This run uses the ASAP7 PDK with modified .lib files. The gates' delay, capacitance and power values were changed, so the results differ from those of the original ASAP7. The other PDK files (.lef, .gds, wire RC) are unchanged.

==> src/rtl/trap_bank_unit_pkg.sv <==
// Shared types and constants for the trap/bank register unit.
package trap_bank_unit_pkg;

    localparam int unsigned BANKS       = 4;
    localparam int unsigned BANK_W      = 8;
    localparam int unsigned FIFO_DEPTH  = 2;
    localparam int unsigned SYNC_STAGES = 2;
    localparam int unsigned BANK_IDX_W  = $clog2(BANKS);
    localparam int unsigned ADDR_W      = 16;
    localparam int unsigned DATA_W      = 8;
    localparam int unsigned STAT_W      = 4;

    // trap_status bit positions
    localparam int unsigned TRAP_STAT_OVF    = 3;
    localparam int unsigned TRAP_STAT_DIR    = 2;
    localparam int unsigned TRAP_STAT_CNT_HI = 1;
    localparam int unsigned TRAP_STAT_CNT_LO = 0;

    localparam logic [DATA_W-1:0] EMPTY_READ_BYTE = 8'hFF;

    // One trapped I/O violation: direction (1 = OUT) and full address
    typedef struct packed {
        logic              dir;
        logic [ADDR_W-1:0] addr;
    } trap_entry_t;

endpackage

==> src/rtl/trap_bank_unit_if.sv <==
// Z80-side bus between the mapper decode and the trap/bank unit.
// master: CPU/decode side driving strobes, address and write data.
// slave : trap_bank_unit returning read data, translated page and status.
interface trap_bank_unit_if #(
    parameter int unsigned BANK_W = 8
);
    logic [7:0]        data_in;
    logic [7:0]        data_out;
    logic              data_oe;
    logic [15:0]       cpu_addr;
    logic [2:0]        lo_addr;
    logic              io_direction;
    logic              bank_wr_n;
    logic              trap_addr_wr_n;
    logic              trap_addr_rd_n;
    logic              trans_addr;
    logic [BANK_W-1:0] mapped_hi;
    logic [3:0]        trap_status;

    modport master (
        output data_in, cpu_addr, lo_addr, io_direction,
               bank_wr_n, trap_addr_wr_n, trap_addr_rd_n, trans_addr,
        input  data_out, data_oe, mapped_hi, trap_status
    );

    modport slave (
        input  data_in, cpu_addr, lo_addr, io_direction,
               bank_wr_n, trap_addr_wr_n, trap_addr_rd_n, trans_addr,
        output data_out, data_oe, mapped_hi, trap_status
    );
endinterface

==> src/rtl/trap_bank_unit_strobe_sync.sv <==
// Synchroniser + edge detector for one asynchronous active-low strobe.
// Ports: clk, reset (sync, active-high), in_n (raw strobe),
//        assert_evt (synced 1->0), release_evt (synced 0->1), level (synced value).
module trap_bank_unit_strobe_sync #(
    parameter int unsigned SYNC_STAGES = 2
) (
    input  logic clk,
    input  logic reset,
    input  logic in_n,
    output logic assert_evt,
    output logic release_evt,
    output logic level
);
    logic [SYNC_STAGES-1:0] sync_q;
    logic [SYNC_STAGES-1:0] valid_q;
    logic                   prev_q;
    logic                   armed_q;

    // valid_q marks when sync_q holds real post-reset samples; events are only
    // armed once a genuine high level has been seen, so a strobe held low
    // across reset stays silent until it releases and re-asserts.
    always_ff @(posedge clk) begin
        if (reset) begin
            sync_q  <= '1;
            valid_q <= '0;
            prev_q  <= 1'b1;
            armed_q <= 1'b0;
        end else begin
            sync_q  <= {sync_q[SYNC_STAGES-2:0], in_n};
            valid_q <= {valid_q[SYNC_STAGES-2:0], 1'b1};
            prev_q  <= sync_q[SYNC_STAGES-1];
            if (valid_q[SYNC_STAGES-1] && sync_q[SYNC_STAGES-1]) begin
                armed_q <= 1'b1;
            end
        end
    end

    assign level       = sync_q[SYNC_STAGES-1];
    assign assert_evt  = armed_q &  prev_q & ~level;
    assign release_evt = armed_q & ~prev_q &  level;

endmodule

==> src/rtl/trap_bank_unit.sv <==
// Bank register file for 16K-page translation plus a trapped-I/O address FIFO
// read back byte-wise by the trap handler.
// Ports: clk, reset (sync, active-high), bus (slave side of trap_bank_unit_if:
//        Z80 strobes/address/data in; data_out/data_oe, mapped_hi, trap_status out).
module trap_bank_unit
    import trap_bank_unit_pkg::*;
#(
    parameter int unsigned BANKS_P       = BANKS,
    parameter int unsigned BANK_W_P      = BANK_W,
    parameter int unsigned FIFO_DEPTH_P  = FIFO_DEPTH,
    parameter int unsigned SYNC_STAGES_P = SYNC_STAGES
) (
    input  logic     clk,
    input  logic     reset,
    trap_bank_unit_if.slave bus
);
    localparam int unsigned IDX_W = $clog2(BANKS_P);
    localparam int unsigned PTR_W = $clog2(FIFO_DEPTH_P);

    logic bank_evt, bank_rel, bank_lvl;
    logic twr_evt, twr_rel, twr_lvl;
    logic trd_evt, trd_rel, trd_lvl;

    trap_bank_unit_strobe_sync #(.SYNC_STAGES(SYNC_STAGES_P)) u_sync_bank (
        .clk(clk), .reset(reset), .in_n(bus.bank_wr_n),
        .assert_evt(bank_evt), .release_evt(bank_rel), .level(bank_lvl)
    );
    trap_bank_unit_strobe_sync #(.SYNC_STAGES(SYNC_STAGES_P)) u_sync_twr (
        .clk(clk), .reset(reset), .in_n(bus.trap_addr_wr_n),
        .assert_evt(twr_evt), .release_evt(twr_rel), .level(twr_lvl)
    );
    trap_bank_unit_strobe_sync #(.SYNC_STAGES(SYNC_STAGES_P)) u_sync_trd (
        .clk(clk), .reset(reset), .in_n(bus.trap_addr_rd_n),
        .assert_evt(trd_evt), .release_evt(trd_rel), .level(trd_lvl)
    );

    logic unused_ok_c;
    assign unused_ok_c = ^{bank_rel, bank_lvl, twr_rel, twr_lvl, trd_lvl, bus.lo_addr[2:1]};

    logic [BANK_W_P-1:0] bank_q [BANKS_P];
    trap_entry_t         fifo_q [FIFO_DEPTH_P];
    logic [PTR_W:0]      wr_ptr_q, rd_ptr_q;
    logic                ovf_q;
    logic                rd_hi_q;

    logic [PTR_W:0] count_c;
    logic           empty_c, full_c, pop_c, push_c, drop_c;
    trap_entry_t    head_c;
    logic [1:0]     cnt_sat_c;
    logic [3:0]     stat_c;

    // FIFO occupancy and push/pop arbitration; a pop on the same clk frees room for a push
    always_comb begin
        count_c   = wr_ptr_q - rd_ptr_q;
        empty_c   = (wr_ptr_q == rd_ptr_q);
        full_c    = (count_c == (PTR_W+1)'(FIFO_DEPTH_P));
        head_c    = fifo_q[rd_ptr_q[PTR_W-1:0]];
        pop_c     = trd_rel && rd_hi_q && !empty_c;
        push_c    = twr_evt && (!full_c || pop_c);
        drop_c    = twr_evt && full_c && !pop_c;
        cnt_sat_c = (32'(count_c) > 32'd3) ? 2'd3 : count_c[1:0];
        stat_c    = '0;
        stat_c[TRAP_STAT_OVF] = ovf_q;
        stat_c[TRAP_STAT_DIR] = !empty_c && head_c.dir;
        stat_c[TRAP_STAT_CNT_HI:TRAP_STAT_CNT_LO] = cnt_sat_c;
    end

    // Bank file, FIFO pointers, sticky overflow and latched read byte select
    always_ff @(posedge clk) begin
        if (reset) begin
            for (int i = 0; i < int'(BANKS_P); i++) begin
                bank_q[i] <= BANK_W_P'(i);
            end
            wr_ptr_q <= '0;
            rd_ptr_q <= '0;
            ovf_q    <= 1'b0;
            rd_hi_q  <= 1'b0;
        end else begin
            if (bank_evt) begin
                bank_q[bus.lo_addr[IDX_W-1:0]] <= BANK_W_P'(bus.data_in);
            end
            if (trd_evt) begin
                rd_hi_q <= bus.lo_addr[0];
            end
            if (push_c) begin
                wr_ptr_q <= wr_ptr_q + (PTR_W+1)'(1);
            end
            if (pop_c) begin
                rd_ptr_q <= rd_ptr_q + (PTR_W+1)'(1);
            end
            if (drop_c) begin
                ovf_q <= 1'b1;
            end else if (pop_c && !push_c && count_c == (PTR_W+1)'(1)) begin
                ovf_q <= 1'b0;
            end
        end
    end

    // FIFO storage needs no reset; pointers define validity
    always_ff @(posedge clk) begin
        if (push_c) begin
            fifo_q[wr_ptr_q[PTR_W-1:0]] <= '{dir: bus.io_direction, addr: bus.cpu_addr};
        end
    end

    assign bus.mapped_hi   = bus.trans_addr ? bank_q[bus.cpu_addr[15 -: IDX_W]]
                                            : BANK_W_P'(bus.cpu_addr[15 -: IDX_W]);
    assign bus.data_out    = empty_c ? EMPTY_READ_BYTE
                           : (rd_hi_q ? head_c.addr[15:8] : head_c.addr[7:0]);
    assign bus.data_oe     = !bus.trap_addr_rd_n;
    assign bus.trap_status = stat_c;

endmodule
==> src/flat_wrapper.sv <==
// flat-port wrapper written by rule: the top's interface ports become plain ports
module trap_bank_unit_flat import trap_bank_unit_pkg::*;
#(
    parameter int unsigned BANKS_P       = BANKS,
    parameter int unsigned BANK_W_P      = BANK_W,
    parameter int unsigned FIFO_DEPTH_P  = FIFO_DEPTH,
    parameter int unsigned SYNC_STAGES_P = SYNC_STAGES
)
  (clk, reset, bus_data_in, bus_cpu_addr, bus_lo_addr, bus_io_direction, bus_bank_wr_n, bus_trap_addr_wr_n, bus_trap_addr_rd_n, bus_trans_addr, bus_data_out, bus_data_oe, bus_mapped_hi, bus_trap_status);
  trap_bank_unit_if bus_i ();
  input  logic clk;
  input  logic reset;
  input wire logic [$bits(bus_i.data_in)-1:0] bus_data_in;
  input wire logic [$bits(bus_i.cpu_addr)-1:0] bus_cpu_addr;
  input wire logic [$bits(bus_i.lo_addr)-1:0] bus_lo_addr;
  input wire logic [$bits(bus_i.io_direction)-1:0] bus_io_direction;
  input wire logic [$bits(bus_i.bank_wr_n)-1:0] bus_bank_wr_n;
  input wire logic [$bits(bus_i.trap_addr_wr_n)-1:0] bus_trap_addr_wr_n;
  input wire logic [$bits(bus_i.trap_addr_rd_n)-1:0] bus_trap_addr_rd_n;
  input wire logic [$bits(bus_i.trans_addr)-1:0] bus_trans_addr;
  output wire logic [$bits(bus_i.data_out)-1:0] bus_data_out;
  output wire logic [$bits(bus_i.data_oe)-1:0] bus_data_oe;
  output wire logic [$bits(bus_i.mapped_hi)-1:0] bus_mapped_hi;
  output wire logic [$bits(bus_i.trap_status)-1:0] bus_trap_status;
  assign bus_i.data_in = bus_data_in;
  assign bus_i.cpu_addr = bus_cpu_addr;
  assign bus_i.lo_addr = bus_lo_addr;
  assign bus_i.io_direction = bus_io_direction;
  assign bus_i.bank_wr_n = bus_bank_wr_n;
  assign bus_i.trap_addr_wr_n = bus_trap_addr_wr_n;
  assign bus_i.trap_addr_rd_n = bus_trap_addr_rd_n;
  assign bus_i.trans_addr = bus_trans_addr;
  assign bus_data_out = bus_i.data_out;
  assign bus_data_oe = bus_i.data_oe;
  assign bus_mapped_hi = bus_i.mapped_hi;
  assign bus_trap_status = bus_i.trap_status;
  trap_bank_unit #(.BANKS_P(BANKS_P), .BANK_W_P(BANK_W_P), .FIFO_DEPTH_P(FIFO_DEPTH_P), .SYNC_STAGES_P(SYNC_STAGES_P)) u_core (.clk(clk), .reset(reset), .bus(bus_i));
endmodule
==> config.mk <==
export PLATFORM = asap7
export DESIGN_NAME = trap_bank_unit_flat
export DESIGN_NICKNAME = d
export VERILOG_FILES = /design/src/rtl/trap_bank_unit_pkg.sv /design/src/rtl/trap_bank_unit_if.sv /design/src/rtl/trap_bank_unit_strobe_sync.sv /design/src/rtl/trap_bank_unit.sv /design/src/flat_wrapper.sv
export SDC_FILE = /design/constraint.sdc
export NUM_CORES = 1
export LEC_CHECK = 0
export BC_NLDM_LIB_FILES = /design/modified/asap7sc7p5t_AO_RVT_FF_nldm_211120.lib /design/modified/asap7sc7p5t_INVBUF_RVT_FF_nldm_220122.lib /design/modified/asap7sc7p5t_OA_RVT_FF_nldm_211120.lib /design/modified/asap7sc7p5t_SIMPLE_RVT_FF_nldm_211120.lib /design/modified/asap7sc7p5t_SEQ_RVT_FF_nldm_220123.lib
export BUFFER_PORTS_ARGS = -buffer_cell BUFx2_ASAP7_75t_R
export CAP_MARGIN = 30
export CORE_ASPECT_RATIO = 0.7
export CORE_MARGIN = 2.5
export CORE_UTILIZATION = 35
export CORNER = BC
export CTS_BUF_LIST = BUFx4_ASAP7_75t_R
export CTS_CLUSTER_SIZE = 20
export DETAILED_ROUTE_END_ITERATION = 10
export GPL_TIMING_DRIVEN = 0
export PLACE_DENSITY = 0.54
export SLEW_MARGIN = 40
export SYNTH_ARGS = -nofsm -noshare
export SYNTH_HDL_FRONTEND = slang
export SYNTH_SLANG_ARGS = --single-unit
export TNS_END_PERCENT = 20
==> constraint.sdc <==
# times in ps, capacitances in fF
create_clock -name clk -period 235 [get_ports clk]
set_input_delay 47 -clock clk [delete_from_list [all_inputs] [get_ports clk]]
set_output_delay 47 -clock clk [all_outputs]
set_load 2 [all_outputs]
==> asap7_excerpts/config.mk <==
# Excerpt of asap7/config.mk
# The design's config.mk overrides what is set with ?=.
export DONT_USE_CELLS          = *x1p*_ASAP7* *xp*_ASAP7*
export DONT_USE_CELLS          += SDF* ICG*
export IO_PLACER_H             ?= M4
export IO_PLACER_V             ?= M5
export MIN_ROUTING_LAYER       ?= M2
export MIN_CLK_ROUTING_LAYER   ?= M4
export MAX_ROUTING_LAYER       ?= M7
==> asap7_excerpts/tech.lef <==
# Excerpt of asap7/lef/asap7_tech_1x_201209.lef
LAYER M2
  TYPE ROUTING ;
  DIRECTION HORIZONTAL ;
  WIDTH 0.018 ;
  PITCH 0.045 0.036 ;
END M2
LAYER M3
  TYPE ROUTING ;
  DIRECTION VERTICAL ;
  PITCH 0.036 ;
  WIDTH 0.018 ;
END M3
LAYER M4
  TYPE ROUTING ;
  DIRECTION HORIZONTAL ;
  PITCH 0.048 ;
  WIDTH 0.024 ;
END M4
LAYER M5
  TYPE ROUTING ;
  DIRECTION VERTICAL ;
  PITCH 0.048 ;
  WIDTH 0.024 ;
END M5
LAYER M6
  TYPE ROUTING ;
  DIRECTION HORIZONTAL ;
  PITCH 0.064 ;
  WIDTH 0.032 ;
END M6
LAYER M7
  TYPE ROUTING ;
  DIRECTION VERTICAL ;
  PITCH 0.064 ;
  WIDTH 0.032 ;
  TYPE ROUTING ;
  DIRECTION VERTICAL ;
END M7
# Excerpt of asap7/lef/asap7sc7p5t_28_R_1x_220121a.lef
SITE asap7sc7p5t
  CLASS CORE ;
  SIZE 0.054 BY 0.270 ;
END asap7sc7p5t
==> asap7_excerpts/setRC.tcl <==
# Excerpt of asap7/setRC.tcl
# kohm/um and fF/um, for estimates until the routed wires are extracted.
set_layer_rc -layer M2 -resistance 4.62311E-02 -capacitance 1.84542E-01
set_layer_rc -layer M3 -resistance 3.63251E-02 -capacitance 1.53955E-01
set_layer_rc -layer M4 -resistance 2.03083E-02 -capacitance 1.89434E-01
set_layer_rc -layer M5 -resistance 1.93005E-02 -capacitance 1.71593E-01
set_layer_rc -layer M6 -resistance 1.18619E-02 -capacitance 1.76146E-01
set_layer_rc -layer M7 -resistance 1.25311E-02 -capacitance 1.47030E-01
set_wire_rc -signal -resistance 3.23151E-02 -capacitance 1.73323E-01
set_wire_rc -clock -resistance 5.13971E-02 -capacitance 1.44549E-01
==> asap7_excerpts/modified/cells.lib <==
/* Modified .lib (not the original ASAP7 values) */
/* Excerpt of the modified library that the flow read. It holds, for a selection of cell families,
   the type with the most total area after synthesis of run 1. Some cells of the worst setup path
   after layout of run 1 are included. Delay tables are given for some arcs of that path, cut to the
   rows and columns near its slews and loads. Where several tables fit an arc's edges, the slowest
   sets its delay; tables that set no delay on this path are left out. The other tables are samples,
   cut to their first index points. All files have the units and conditions of the first. Other
   cells, attributes and tables are omitted. */
/* /design/modified/asap7sc7p5t_AO_RVT_FF_nldm_211120.lib (modified) */
library (asap7sc7p5t_AO_RVT_FF_nldm_211120) {
  delay_model : table_lookup;
  capacitive_load_unit (1,ff);
  leakage_power_unit : "1pW";
  time_unit : "1ps";
  voltage_unit : "1V";
  nom_voltage : 0.77;
  lu_table_template (delay_template_7x7_x1) {
    variable_1 : input_net_transition;
    variable_2 : total_output_net_capacitance;
  }
  cell (AO21x1_ASAP7_75t_R) {
    area : 0.08748;
    leakage_power () {
      value : 95.1375;
    }
    pin (Y) {
      direction : output;
      function : "(A1 * A2) + (B)";
      max_capacitance : 46.08;
      timing () {
        related_pin : "A1";
        timing_sense : positive_unate;
        timing_type : combinational;
        cell_rise (delay_template_7x7_x1) {
          index_1 ("5, 10");
          index_2 ("0.72, 1.44, 2.88");
          values ( \
            "12.5516, 14.8671, 19.0145", \
            "13.4453, 15.7646, 19.9065" \
          );
        }
      }
    }
    pin (A1) {
      direction : input;
      capacitance : 0.911412;
    }
    pin (A2) {
      direction : input;
      capacitance : 0.932234;
    }
    pin (B) {
      direction : input;
      capacitance : 0.932661;
    }
  }
}
/* /design/modified/asap7sc7p5t_INVBUF_RVT_FF_nldm_220122.lib (modified) */
library (asap7sc7p5t_INVBUF_RVT_FF_nldm_211120) {
  lu_table_template (delay_template_7x7_x1) {
    variable_1 : input_net_transition;
    variable_2 : total_output_net_capacitance;
  }
  cell (BUFx2_ASAP7_75t_R) {
    area : 0.0729;
    leakage_power () {
      value : 110.463;
    }
    pin (Y) {
      direction : output;
      function : "A";
      max_capacitance : 92.16;
      timing () {
        related_pin : "A";
        timing_sense : positive_unate;
        timing_type : combinational;
        cell_fall (delay_template_7x7_x1) {
          index_1 ("10, 20");
          index_2 ("1.44, 2.88");
          values ( \
            "13.5297, 15.5206", \
            "16.3427, 18.3415" \
          );
        }
      }
    }
    pin (A) {
      direction : input;
      capacitance : 0.577042;
    }
  }
  cell (INVx1_ASAP7_75t_R) {
    area : 0.04374;
    leakage_power () {
      value : 39.4656;
    }
    pin (Y) {
      direction : output;
      function : "!A";
      max_capacitance : 46.08;
      timing () {
        related_pin : "A";
        timing_sense : negative_unate;
        timing_type : combinational;
        cell_rise (delay_template_7x7_x1) {
          index_1 ("5, 10");
          index_2 ("0.72, 1.44, 2.88");
          values ( \
            "5.25102, 7.24765, 11.1574", \
            "6.74533, 8.94786, 12.84" \
          );
        }
      }
    }
    pin (A) {
      direction : input;
      capacitance : 0.738413;
    }
  }
}
/* /design/modified/asap7sc7p5t_OA_RVT_FF_nldm_211120.lib (modified) */
library (asap7sc7p5t_OA_RVT_FF_nldm_211120) {
  lu_table_template (delay_template_7x7_x1) {
    variable_1 : input_net_transition;
    variable_2 : total_output_net_capacitance;
  }
  power_lut_template (power_template_7x7_x1) {
    variable_1 : input_transition_time;
    variable_2 : total_output_net_capacitance;
  }
  cell (OA211x2_ASAP7_75t_R) {
    area : 0.11664;
    pin (Y) {
      direction : output;
      function : "(A1 * B * C) + (A2 * B * C)";
      max_capacitance : 92.16;
      timing () {
        related_pin : "B";
        timing_sense : positive_unate;
        timing_type : combinational;
        when : "(A1 * A2 * C)";
        cell_fall (delay_template_7x7_x1) {
          index_1 ("5, 10");
          index_2 ("1.44, 2.88");
          values ( \
            "29.6622, 33.0018", \
            "31.4992, 34.8349" \
          );
        }
      }
    }
    pin (A1) {
      direction : input;
      capacitance : 0.741397;
    }
    pin (A2) {
      direction : input;
      capacitance : 0.781474;
    }
    pin (B) {
      direction : input;
      capacitance : 0.598713;
    }
    pin (C) {
      direction : input;
      capacitance : 0.612748;
    }
  }
  cell (OA22x2_ASAP7_75t_R) {
    area : 0.1458;
    leakage_power () {
      value : 161.992;
    }
    pin (Y) {
      direction : output;
      function : "(A1 * B1) + (A1 * B2) + (A2 * B1) + (A2 * B2)";
      max_capacitance : 92.16;
      internal_power () {
        related_pin : "B2";
        when : "(!A1 * A2 * !B1)";
        rise_power (power_template_7x7_x1) {
          index_1 ("5, 10, 20");
          index_2 ("1.44, 2.88");
          values ( \
            "0.250887, 0.2619", \
            "0.244177, 0.254755", \
            "0.238317, 0.243623" \
          );
        }
      }
    }
    pin (A1) {
      direction : input;
      capacitance : 0.836815;
    }
    pin (A2) {
      direction : input;
      capacitance : 0.88994;
    }
    pin (B1) {
      direction : input;
      capacitance : 0.771588;
    }
    pin (B2) {
      direction : input;
      capacitance : 0.846942;
    }
  }
}
/* /design/modified/asap7sc7p5t_SIMPLE_RVT_FF_nldm_211120.lib (modified) */
library (asap7sc7p5t_SIMPLE_RVT_FF_nldm_250407) {
  lu_table_template (delay_template_7x7) {
    variable_1 : input_net_transition;
    variable_2 : total_output_net_capacitance;
  }
  power_lut_template (power_template_7x7) {
    variable_1 : input_transition_time;
    variable_2 : total_output_net_capacitance;
  }
  cell (AND4x1_ASAP7_75t_R) {
    area : 0.10206;
    cell_leakage_power : 82.1462;
    leakage_power () {
      value : 82.1462;
    }
    pin (Y) {
      direction : output;
      function : "(A * B * C * D)";
      max_capacitance : 46.08;
      timing () {
        related_pin : "A";
        timing_sense : positive_unate;
        timing_type : combinational;
        cell_rise (delay_template_7x7) {
          index_1 ("5, 10, 20");
          index_2 ("0.72, 1.44, 2.88");
          values ( \
            "19.6053, 22.5772, 27.5659", \
            "20.7977, 23.7682, 28.7444", \
            "23.4666, 26.4236, 31.3848" \
          );
        }
      }
    }
    pin (A) {
      direction : input;
      capacitance : 0.841715;
    }
    pin (B) {
      direction : input;
      capacitance : 0.78574;
    }
    pin (C) {
      direction : input;
      capacitance : 0.783502;
    }
    pin (D) {
      direction : input;
      capacitance : 0.806472;
    }
  }
  cell (NAND2x1_ASAP7_75t_R) {
    area : 0.08748;
    cell_leakage_power : 96.3901;
    leakage_power () {
      value : 96.3901;
    }
    pin (Y) {
      direction : output;
      function : "(!A) + (!B)";
      max_capacitance : 46.08;
      timing () {
        related_pin : "B";
        timing_sense : negative_unate;
        timing_type : combinational;
        cell_fall (delay_template_7x7) {
          index_1 ("10, 20");
          index_2 ("0.72, 1.44");
          values ( \
            "6.58748, 8.52966", \
            "7.97806, 10.5562" \
          );
        }
      }
    }
    pin (A) {
      direction : input;
      capacitance : 1.03582;
    }
    pin (B) {
      direction : input;
      capacitance : 1.03733;
    }
  }
  cell (NOR2x1_ASAP7_75t_R) {
    area : 0.08748;
    cell_leakage_power : 66.5157;
    leakage_power () {
      value : 66.5157;
    }
    pin (Y) {
      direction : output;
      function : "(!A * !B)";
      max_capacitance : 46.08;
      timing () {
        related_pin : "A";
        timing_sense : negative_unate;
        timing_type : combinational;
        cell_rise (delay_template_7x7) {
          index_1 ("5, 10, 20");
          index_2 ("0.72, 1.44, 2.88");
          values ( \
            "7.20765, 9.21438, 13.1393", \
            "8.5023, 10.5731, 14.5176", \
            "10.1702, 12.6392, 17.0222" \
          );
        }
      }
    }
    pin (A) {
      direction : input;
      capacitance : 1.24196;
    }
    pin (B) {
      direction : input;
      capacitance : 1.25878;
    }
  }
  cell (OR3x1_ASAP7_75t_R) {
    area : 0.08748;
    cell_leakage_power : 77.1751;
    leakage_power () {
      value : 77.1751;
    }
    pin (Y) {
      direction : output;
      function : "(A) + (B) + (C)";
      max_capacitance : 46.08;
      timing () {
        related_pin : "B";
        timing_sense : positive_unate;
        timing_type : combinational;
        cell_fall (delay_template_7x7) {
          index_1 ("10, 20");
          index_2 ("0.72, 1.44");
          values ( \
            "22.0995, 24.8875", \
            "24.4975, 27.2832" \
          );
        }
      }
      internal_power () {
        related_pin : "C";
        rise_power (power_template_7x7) {
          index_1 ("5, 10");
          index_2 ("0.72, 1.44");
          values ( \
            "0.307697, 0.317766", \
            "0.300037, 0.308044" \
          );
        }
      }
    }
    pin (A) {
      direction : input;
      capacitance : 0.660232;
    }
    pin (B) {
      direction : input;
      capacitance : 0.619319;
    }
    pin (C) {
      direction : input;
      capacitance : 0.652731;
    }
  }
  cell (XNOR2x2_ASAP7_75t_R) {
    area : 0.16038;
    cell_leakage_power : 220.742;
    leakage_power () {
      value : 220.742;
    }
    pin (Y) {
      direction : output;
      function : "(A * B) + (!A * !B)";
      max_capacitance : 92.16;
      timing () {
        related_pin : "A";
        timing_sense : non_unate;
        timing_type : combinational;
        cell_rise (delay_template_7x7) {
          index_1 ("5, 10, 20");
          index_2 ("1.44, 2.88, 5.76");
          values ( \
            "17.4177, 19.3223, 22.7417", \
            "18.3882, 20.2973, 23.7134", \
            "20.0868, 21.9936, 25.4184" \
          );
        }
      }
    }
    pin (A) {
      direction : input;
      capacitance : 1.26622;
    }
    pin (B) {
      direction : input;
      capacitance : 1.18678;
    }
  }
}
/* /design/modified/asap7sc7p5t_SEQ_RVT_FF_nldm_220123.lib (modified) */
library (asap7sc7p5t_SEQ_RVT_FF_nldm_220123) {
  lu_table_template (delay_template_7x7) {
    variable_1 : input_net_transition;
    variable_2 : total_output_net_capacitance;
  }
  power_lut_template (passive_power_template_7x1) {
    variable_1 : input_transition_time;
  }
  cell (DFFHQNx1_ASAP7_75t_R) {
    area : 0.2916;
    leakage_power () {
      value : 213.991;
    }
    pin (QN) {
      direction : output;
      function : "IQN";
      max_capacitance : 46.08;
      timing () {
        related_pin : "CLK";
        timing_sense : non_unate;
        timing_type : rising_edge;
        cell_rise (delay_template_7x7) {
          index_1 ("10, 20, 40");
          index_2 ("0.72, 1.44, 2.88");
          values ( \
            "36.0344, 39.3917, 44.9536", \
            "38.6495, 42.0495, 47.6041", \
            "42.4294, 45.8356, 51.3883" \
          );
        }
      }
    }
    pin (CLK) {
      direction : input;
      capacitance : 0.762135;
      internal_power () {
        when : "(!D * !QN)";
        fall_power (passive_power_template_7x1) {
          index_1 ("5, 10");
          values ( \
            "0.635046, 0.62992" \
          );
        }
      }
    }
    pin (D) {
      direction : input;
      capacitance : 0.907171;
    }
    ff (IQN,IQNN) {
      clocked_on : "CLK";
      next_state : "!D";
    }
  }
}
(results with the modified .lib)
# The excerpt's cells in the synthesized netlist of run 1
# synth_cells_by_type
cell,n,total_area_um2
DFFHQNx1,87,25.369
OA22x2,34,4.957
OR3x1,47,4.112
OA211x2,31,3.616
NAND2x1,41,3.587
INVx1,65,2.843
BUFx2,35,2.552
AO21x1,16,1.400
AND4x1,10,1.021
NOR2x1,6,0.525
XNOR2x2,2,0.321
other types (20),97,10.979
all cells,471,61.280

# Worst setup path after layout of run 1, arc by arc
# Extracted parasitics: loads include the wires, and delays are computed at the effective capacitance, not at the whole load.
# layout_launch
kind,register to output
launch_clock_arrival_ps,47.0
# layout_arcs
cell,arc,edges,input_wire_delay_ps,input_slew_ps,fanout,load_fF,arc_delay_ps,out_arrival_ps
DFFHQNx1,CLK->QN,rise->rise,0.0,24.4,1,1.41,42.7,89.7
BUFx6f,A->Y,rise->rise,0.1,17.4,7,9.37,15.6,105.4
BUFx6f,A->Y,rise->rise,1.7,13.6,10,10.39,15.5,122.6
NAND2x1,B->Y,rise->fall,0.5,13.4,1,0.71,7.0,130.1
OA211x2,B->Y,fall->fall,0.1,8.4,1,0.79,29.4,159.5
OR3x1,B->Y,fall->fall,0.1,11.0,1,0.99,23.3,182.9
BUFx2,A->Y,fall->fall,0.1,10.8,1,2.31,14.8,197.8
# layout_path_end
t_arrival_ps,198.2
required_ps,188.0
slack_ps,-10.2

(results with the modified .lib)
==> flow_metrics.tcl, run 1 <==
set metrics [dict create \
    die_h_um 16.07 \
    period_share_pct 104.3 \
    ctsHoldBuffers 0 \
    clk_path_buf_depth 2 \
    yosys-top-cells-area "DFFHQNx1 41%, OA22x2 8.1%, OR3x1 6.7%" \
    path_buf_inv 3 \
    rows 40 \
    drive_gt1_share_pct 42.20 \
    cts_root_buffer "BUFx4" \
    timing.rr.end "u_core.fifo_q[1][15]$_DFFE_PP_" \
    fin_crit_ps 245.2 \
    numCtsBuffers 9 \
    whs_path_depth 2 \
    synth_common_cells "87 x DFFHQNx1, 65 x INVx1, 47 x OR3x1" \
    wl_m3_um 594 \
    violations "negative setup slack" \
    synth_top_cell_by_area "DFFHQNx1" \
    crit_path_max_incr_delay_ps 43 \
    min_from "bus_bank_wr_n" \
    yosysWarnings 1 \
    setup_tns_ps -76.08 \
    cts.htree.levels 3 \
    postLayoutCoreUtil_pct 41.35 \
    wl_m4_um 118 \
    synth.avg_cell_area_um2 0.1301 \
    setup_viol 9 \
    finalHoldViolCount 0 \
    worst_path_most_repeated_cell "BUFx6f" \
    cp_top_family "buffers and inverters" \
    final.setup.worst_slack_ps -10.15 \
    syn_nets 505 \
    ant_nets 0 \
    netlist_area_um2 61.28 \
    crit_arrival_ps 198 \
    routed_wl_um 1433 \
    grt-ovfl-total 0 \
    syn_inst 471 \
    cts_tree "done" \
    die_area_um2 334.5 \
    syn_to_final_growth_pct 14.92 \
    synth_ff_type "DFFHQNx1" \
    yosysMostFrequentCell "DFFHQNx1" \
    irDropWorstVdd_v 0.004043 \
    firstDrtPassIters 4 \
    synth-seq-cells 87 \
    relSlewSlack_pct 66.42 \
    worst_hold_path_type "in -> reg" \
    vias 4462 \
    die_w_um 20.82 \
    first_iter_violations 101 \
    rr_worst_depth 7 \
    crit_required_ps 188 \
    yosysTopAreaCellShare_pct 41.40 \
    drcViolationCount 0 \
    yosysSeqAreaShare_pct 41.40 \
    avgViaCountPerCell 7.139 \
    port_buffers 51 \
    synthArstFlopShare_pct 0 \
    grt_pass1_wl_um 2167 \
    p_leak_nw 61.19 \
    criticalPathCategory "reg -> out" \
    rsz0062_at_grt "yes" \
    cts.sinks 87 \
    cts.clk_slew.worst_paths_ps 24 \
    clock_latency_ps 47 \
    start_util_pct 35.98 \
    layout.nets 574 \
    fin_skew_ps 4.357 \
    core_area_um2 170.3 \
    rr_startpoint "u_core.wr_ptr_q[0]$_SDFFE_PP0P_" \
    gr-usage-all-layers_pct 5.121 \
    start_kind "register" \
    crit_path_end_kind "output pin" \
    synthDistinctLibCells 31 \
    cap_violations 0 \
    worst_slew_pin_slew_ps 107.4 \
    crit_chain "BUFx6f, BUFx6f, NAND2x1, OA211x2, OR3x1, BUFx2" \
    rrSetupSlack_ps 6 \
    diodes 0 \
    wl_m2_um 645 \
    io_pins 55 \
    place_congestion 0.5182 \
    wire_per_inst_um 2.293 \
    fill_cells 914 \
    worst_path_max_delay_cell "DFFHQNx1" \
    grt_start_max_net_pins 15 \
    cp_max_fo 10 \
    holdPathEnd "u_core.u_sync_bank.sync_q[0]$_SDFF_PP1_" \
    hpwl_um 1077 \
    fmax_mhz 4079 \
    place_ws_ps -11.81 \
    grt_pass1_vias 4103 \
    power_density_nw_per_um2 16290 \
    run_status "finished with violations" \
    maxSlewViolCount 0 \
]
## per-stage QoR
stage          area, µm²  cells  power [mW]  hold WS (ps)
2_1_floorplan      61.28    471      0.7768         30.49
3_3_place_gp       67.33    602      0.8116         31.02
3_5_place_dp       67.33    602      0.8138         31.24
4_1_cts            70.19    624       1.149         11.35
5_1_grt            70.42    625       1.180         9.466
6_report           70.42    625       1.147         12.09
## layout by cell type (no fill, tap or decap), types with 6 or more instances in the layout
master,count
DFFHQNx1,87
BUFx2,75
INVx1,63
OR3x1,47
NAND2x1,40
OA22x2,34
OA21x2,33
OA211x2,31
OAI21x1,24
AO21x1,16
BUFx3,11
AND4x1,10
BUFx4,10
BUFx6f,7
NOR2x1,6
## report_power, final
group | switching (mW) | leakage, nW | internal, mW
Clock | 0.270 | 1.36 | 0.0801
Combinational | 0.101 | 40.5 | 0.117
Sequential | 0.0316 | 19.3 | 0.547
## layout make-up
class	instances	area [µm²]	area share (%)
clock buffers	9	0.9185	1.304
plain buffers	40	3.674	5.217
well taps	80	2.333	3.313
inverters	66	2.974	4.224
flip-flops and latches	87	25.37	36.02
clock inverters	7	0.7727	1.097
multi-input cells	278	29.89	42.44
repair buffers	58	4.491	6.377
## cell families (layout without fill, tap and decap cells)
| family | after synthesis | count (layout) | share of synthesized area [%] |
|---|---|---|---|
| AO/OA/AOI/OAI | 146 | 146 | 28.41 |
| flip-flops | 87 | 87 | 41.40 |
| AND/OR/NAND/NOR | 129 | 129 | 19.37 |
| XOR/XNOR | 3 | 3 | 0.8089 |
| buffers and inverters | 106 | 180 | 10.02 |
## metal layers
metal,vias up,part of all wire (%),global-route usage (%)
M2,2424,45,12.47
M1,1756,-,-
M5,0,5.2,2.011
M6,0,0,0
M3,233,41,8.769
M4,49,8.2,1.920
M7,-,0,0
## sequential cells by signal (all words and copies together), names as in the netlist, 2 cells and up, named ones only
signal and cells:
u_core.bank_q 32, u_core.fifo_q 34, u_core.rd_ptr_q 2, u_core.u_sync_bank.sync_q 2
u_core.u_sync_trd.sync_q 2, u_core.u_sync_twr.sync_q 2, u_core.wr_ptr_q 2
## timing repair
| action | CTS | global route |
|---|---|---|
| gates cloned | 0 | 1 |
| pin swaps | 0 | 2 |
| gates resized for setup | 21 | 5 |
| setup buffers | 6 | 0 |
| setup endpoints to repair | 16 | 16 |
## how the worst max path moves through the flow
stage                                start          endpoint  slack (ps)  cells past startpoint
after floorplan           bus_cpu_addr[15]  bus_mapped_hi[2]          17                      5
after global placement    bus_cpu_addr[15]  bus_mapped_hi[4]         -12                      6
after detailed placement  bus_cpu_addr[15]  bus_mapped_hi[7]         -12                      6
after CTS                         register   bus_data_out[1]         -10                      6
after global routing              register   bus_data_out[1]         -17                      6
final                             register   bus_data_out[6]         -10                      6
Note: power is estimated with default switching activity, not from simulation.
==> inputs of run 2 (changes only) <==
Settings changed: SKIP_CTS_REPAIR_TIMING set to 1.
(results with the modified .lib)
==> run 2 against run 1 <==
The run still ends with negative setup slack unresolved. Largest cell class unchanged. Register-to-register slack about the same. Design area decreased by 0.10%. Hold slack got worse by 0.069 ps. Global-route usage barely moved. Critical path type unchanged. Sequential power about the same. Total power hardly changed. Clock-buffer cell count is the same.
==> flow_metrics.tcl, run 2 (synthesis results as in run 1) <==
set metrics [dict create \
    run_status "finished with violations" \
    violations "negative setup slack" \
    grt_pass1_wl_um 2158 \
    cts_root_buffer "BUFx4" \
    worst_slew_pin_slew_ps 108.3 \
    final.setup.worst_slack_ps -11.23 \
    clock_latency_ps 47 \
    setup_viol 9 \
    worst_hold_path_type "in -> reg" \
    final_cell_mix "87 x DFFHQNx1, 77 x BUFx2, 63 x INVx1" \
    wl_m2_um 634 \
    multi_input_area_um2 29.89 \
    numCtsBuffers 9 \
    die_h_um 16.07 \
    stdcell_count 625 \
    wire_per_inst_um 2.302 \
    fill_cells 912 \
    wl_m4_um 131 \
    place_congestion 0.5182 \
    crit_path_end_kind "output pin" \
    period_share_pct 104.8 \
    vias 4517 \
    whs_ps 12.02 \
    first_iter_violations 120 \
    layout_commonest_cell "DFFHQNx1" \
    cts.sinks 87 \
    worst_path_most_repeated_cell "BUFx6f" \
    criticalPathCategory "reg -> out" \
    ant_nets 0 \
    finalHoldViolCount 0 \
    fin_skew_ps 4.032 \
    top_layer_used "M5" \
    cp_top_family "buffers and inverters" \
    port_buffers 51 \
    power_density_nw_per_um2 16300 \
    path_buf_inv 3 \
    dp_cells 602 \
    cp_max_fo 10 \
    gr-usage-all-layers_pct 5.107 \
    p_leak_nw 60.89 \
    crit_arrival_ps 199 \
    crit_required_ps 188 \
    firstDrtPassIters 4 \
    start_kind "register" \
    clk_path_buf_depth 2 \
    irDropWorstVdd_v 0.004061 \
    cts.htree.levels 3 \
    largest_register_ffs 34 \
    setup_tns_ps -77.04 \
    avgViaCountPerCell 7.227 \
    crit_path_max_incr_delay_ps 43 \
    die_w_um 20.82 \
    routed_wl_um 1439 \
    worst_path_max_delay_cell "DFFHQNx1" \
    rsz0062_at_grt "yes" \
    crit_chain "BUFx6f, BUFx6f, NAND2x1, OA211x2, OR3x1, BUFx2" \
    maxSlewViolCount 0 \
    drive_gt1_share_pct 42.20 \
    seq_area_um2 25.37 \
    relSlewSlack_pct 66.15 \
    postLayoutCoreUtil_pct 41.31 \
    cap_violations 0 \
    fin_crit_ps 246.2 \
    start_util_pct 35.98 \
    cts.clk_slew.worst_paths_ps 25 \
    layout.nets 574 \
    cts_tree "done" \
    drcViolationCount 0 \
    grt_pass1_vias 4071 \
    fmax_mhz 4061 \
    core_area_um2 170.3 \
    grt-ovfl-total 0 \
    die_area_um2 334.5 \
    rows 40 \
    diodes 0 \
    io_pins 55 \
    grt_start_max_net_pins 15 \
    syn_to_final_growth_pct 14.80 \
    hpwl_um 1077 \
    wl_m3_um 597 \
]
## run 2: cell types whose count changed in the layout (fill, tap and decap cells not counted)
cell | previous run | this run
BUFx2 | 75 | 77
BUFx3 | 11 | 10
BUFx6f | 7 | 6
INVx3 | 1 | 0
INVx4 | 3 | 4
## run 2: final cells by class
| class | count | share of cell area (%) |
|---|---|---|
| clock buffers | 9 | 1.306 |
| well taps | 80 | 3.316 |
| inverters | 66 | 4.249 |
| plain buffers | 40 | 5.223 |
| repair buffers | 58 | 6.259 |
| clock inverters | 7 | 1.098 |
| flip-flops and latches | 87 | 36.06 |
| multi-input cells | 278 | 42.49 |
## run 2: per-stage QoR
| stage | setup slack [ps] | total power [mW] | cell area (µm²) |
|---|---|---|---|
| after floorplan | 16.92 | 0.7768 | 61.28 |
| after global placement | -11.76 | 0.8116 | 67.33 |
| after detailed placement | -11.81 | 0.8138 | 67.33 |
| after CTS | -50.30 | 1.148 | 69.02 |
| after global routing | -16.83 | 1.180 | 70.35 |
| final | -11.23 | 1.147 | 70.35 |
## run 2: where the power goes
part / switching, mW / internal (mW) / total [mW]
combinational: 0.102 / 0.117 / 0.219
clock: 0.270 / 0.0799 / 0.350
sequential: 0.0315 / 0.547 / 0.578
total: 0.403 / 0.744 / 1.15
## run 2: path summary, 6_finish.rpt
path                                                        startpoint  cells after the start  slack (ps)                                      end
worst max-delay path                                          register                      6         -11                          bus_data_out[6]
worst min-delay path                                     bus_bank_wr_n                      2          12  u_core.u_sync_bank.sync_q[0]$_SDFF_PP1_
worst max register to register         u_core.wr_ptr_q[0]$_SDFFE_PP0P_                      7           7           u_core.fifo_q[1][16]$_DFFE_PP_
worst min register to register  u_core.u_sync_twr.sync_q[0]$_SDFF_PP1_                      1          32   u_core.u_sync_twr.sync_q[1]$_SDFF_PP1_
## run 2: per-layer routing
metal,up-vias,track usage (%)
M6,0,0
M4,47,1.977
M2,2475,12.46
M7,-,0
M5,0,2.011
M3,239,8.673
M1,1756,-
## run 2: worst reg2reg max path: cells and delay by family, from the launching register on
family	cells	stage delay, ps
AOI/OAI and AO/OA	2	85
buffers and inverters	3	60
xor gates and xnor gates	1	21
DFF	1	42
and+or+nand+nor	1	20
==> inputs of run 3 (changes only) <==
Settings changed: PLACE_DENSITY 0.54 to 0.53.
(results with the modified .lib)
==> run 3 against run 2 <==
The flow still finishes with violations (negative setup slack). Sequential share of layout area about the same. Sequential cell count unchanged. Hold slack got worse by 0.11 ps. Routed wire length decreased by 0.14%. Sequential power about the same. Clock skew increased by 1.4 ps. Non-clock buffer count increased by 1. Critical path type unchanged. Largest cell class unchanged. Highest routed layer unchanged.
==> flow_metrics.tcl, run 3 (synthesis results as in run 1) <==
set metrics [dict create \
    die_area_um2 334.5 \
    core_area_um2 170.3 \
    cts.htree.levels 3 \
    cts.clk_slew.worst_paths_ps 25 \
    syn_to_final_growth_pct 14.75 \
    min_from "bus_bank_wr_n" \
    dp_cells 602 \
    drive_gt1_share_pct 42.12 \
    diodes 0 \
    period_share_pct 104.5 \
    numCtsBuffers 9 \
    cts_tree "done" \
    setup_tns_ps -77.86 \
    cts.sinks 87 \
    rr_startpoint "u_core.wr_ptr_q[0]$_SDFFE_PP0P_" \
    die_w_um 20.82 \
    relSlewSlack_pct 66.19 \
    grt_pass1_wl_um 2138 \
    clock_latency_ps 49 \
    cp_max_fo 10 \
    grt_start_max_net_pins 16 \
    run_status "finished with violations" \
    ant_nets 0 \
    final.setup.worst_slack_ps -10.48 \
    fmax_mhz 4074 \
    p_leak_nw 60.64 \
    cap_violations 0 \
    crit_path_end_kind "output pin" \
    gr-usage-all-layers_pct 5.095 \
    maxSlewViolCount 0 \
    worst_slew_pin_slew_ps 108.2 \
    crit_required_ps 188 \
    routed_wl_um 1437 \
    stdcell_area_um2 70.32 \
    fin_skew_ps 5.472 \
    start_kind "register" \
    place_congestion 0.5206 \
    io_pins 55 \
    final_cell_mix "87 x DFFHQNx1, 80 x BUFx2, 63 x INVx1" \
    power_density_nw_per_um2 16520 \
    place_ws_ps -6.387 \
    violations "negative setup slack" \
    layout.nets 575 \
    layout_commonest_cell "DFFHQNx1" \
    hpwl_um 1093 \
    criticalPathCategory "reg -> out" \
    grt_pass1_vias 3948 \
    avgViaCountPerCell 7.051 \
    stdcell_count 626 \
    rsz0062_at_grt "yes" \
    irDropWorstVdd_v 0.003924 \
    place_area_um2 67.33 \
    start_util_pct 35.98 \
    firstDrtPassIters 3 \
    fin_crit_ps 245.5 \
    cts_root_buffer "BUFx4" \
    drcViolationCount 0 \
    port_buffers 51 \
    vias 4414 \
    clk_path_buf_depth 2 \
    setup_viol 9 \
    first_iter_violations 104 \
    finalHoldViolCount 0 \
    power.total_mw 1.162 \
    crit_arrival_ps 198 \
    wire_per_inst_um 2.296 \
    worst_hold_path_type "in -> reg" \
    die_h_um 16.07 \
    grt-ovfl-total 0 \
    largest_register_ffs 34 \
    rows 40 \
]
[run 3: cell types whose count changed in the layout (fill, tap and decap cells not counted), sizes merged]
| cell | change |
|---|---|
| BUF | +1 |
[run 3: critical path, stage by stage (launching register included)]
cell and delay, ps:
DFFHQNx1 42, BUFx6f 16, BUFx3 19, OA211x2 33
OR3x1 24, BUFx2 14
[run 3: through the flow]
step                utilization (%)  hold slack [ps]
finish                        41.29            11.92
floorplan                         -            30.49
global placement              39.54            31.45
detailed placement            39.54            31.41
CTS                           40.60            10.05
global route                  41.29            8.406
[run 3: final timing paths]
check	slack, ps	cells after the start	end
min	12	2	u_core.u_sync_bank.sync_q[0]$_SDFF_PP1_
min reg2reg	32	1	u_core.u_sync_twr.sync_q[1]$_SDFF_PP1_
max reg2reg	5	7	u_core.fifo_q[1][15]$_DFFE_PP_
max	-10	5	bus_data_out[1]
[run 3: power breakdown]
group	internal, mW	switching [mW]	leakage, nW
clock network	0.0858	0.281	1.52
logic	0.116	0.101	39.8
registers	0.547	0.0311	19.3
total	0.748	0.413	60.6
[run 3: layout make-up]
| class | instances | area (µm²) |
|---|---|---|
| Tap cell | 80 | 2.333 |
| Fill cell | 904 | 99.98 |
| Sequential cell | 87 | 25.37 |
| Clock inverter | 7 | 0.8894 |
| Multi-Input combinational cell | 278 | 29.83 |
| Inverter | 66 | 2.974 |
| Buffer | 40 | 3.514 |
| Timing Repair Buffer | 59 | 4.491 |
| Clock buffer | 9 | 0.9185 |
[run 3: layer usage]
| layer | routed length [µm] | track usage, % | up-vias |
|---|---|---|---|
| M7 | 0 | 0 | - |
| M6 | 0 | 0 | 0 |
| M5 | 63 | 1.715 | 0 |
| M4 | 125 | 2.255 | 48 |
| M3 | 580 | 8.154 | 203 |
| M2 | 667 | 13.02 | 2405 |
| M1 | - | - | 1758 |
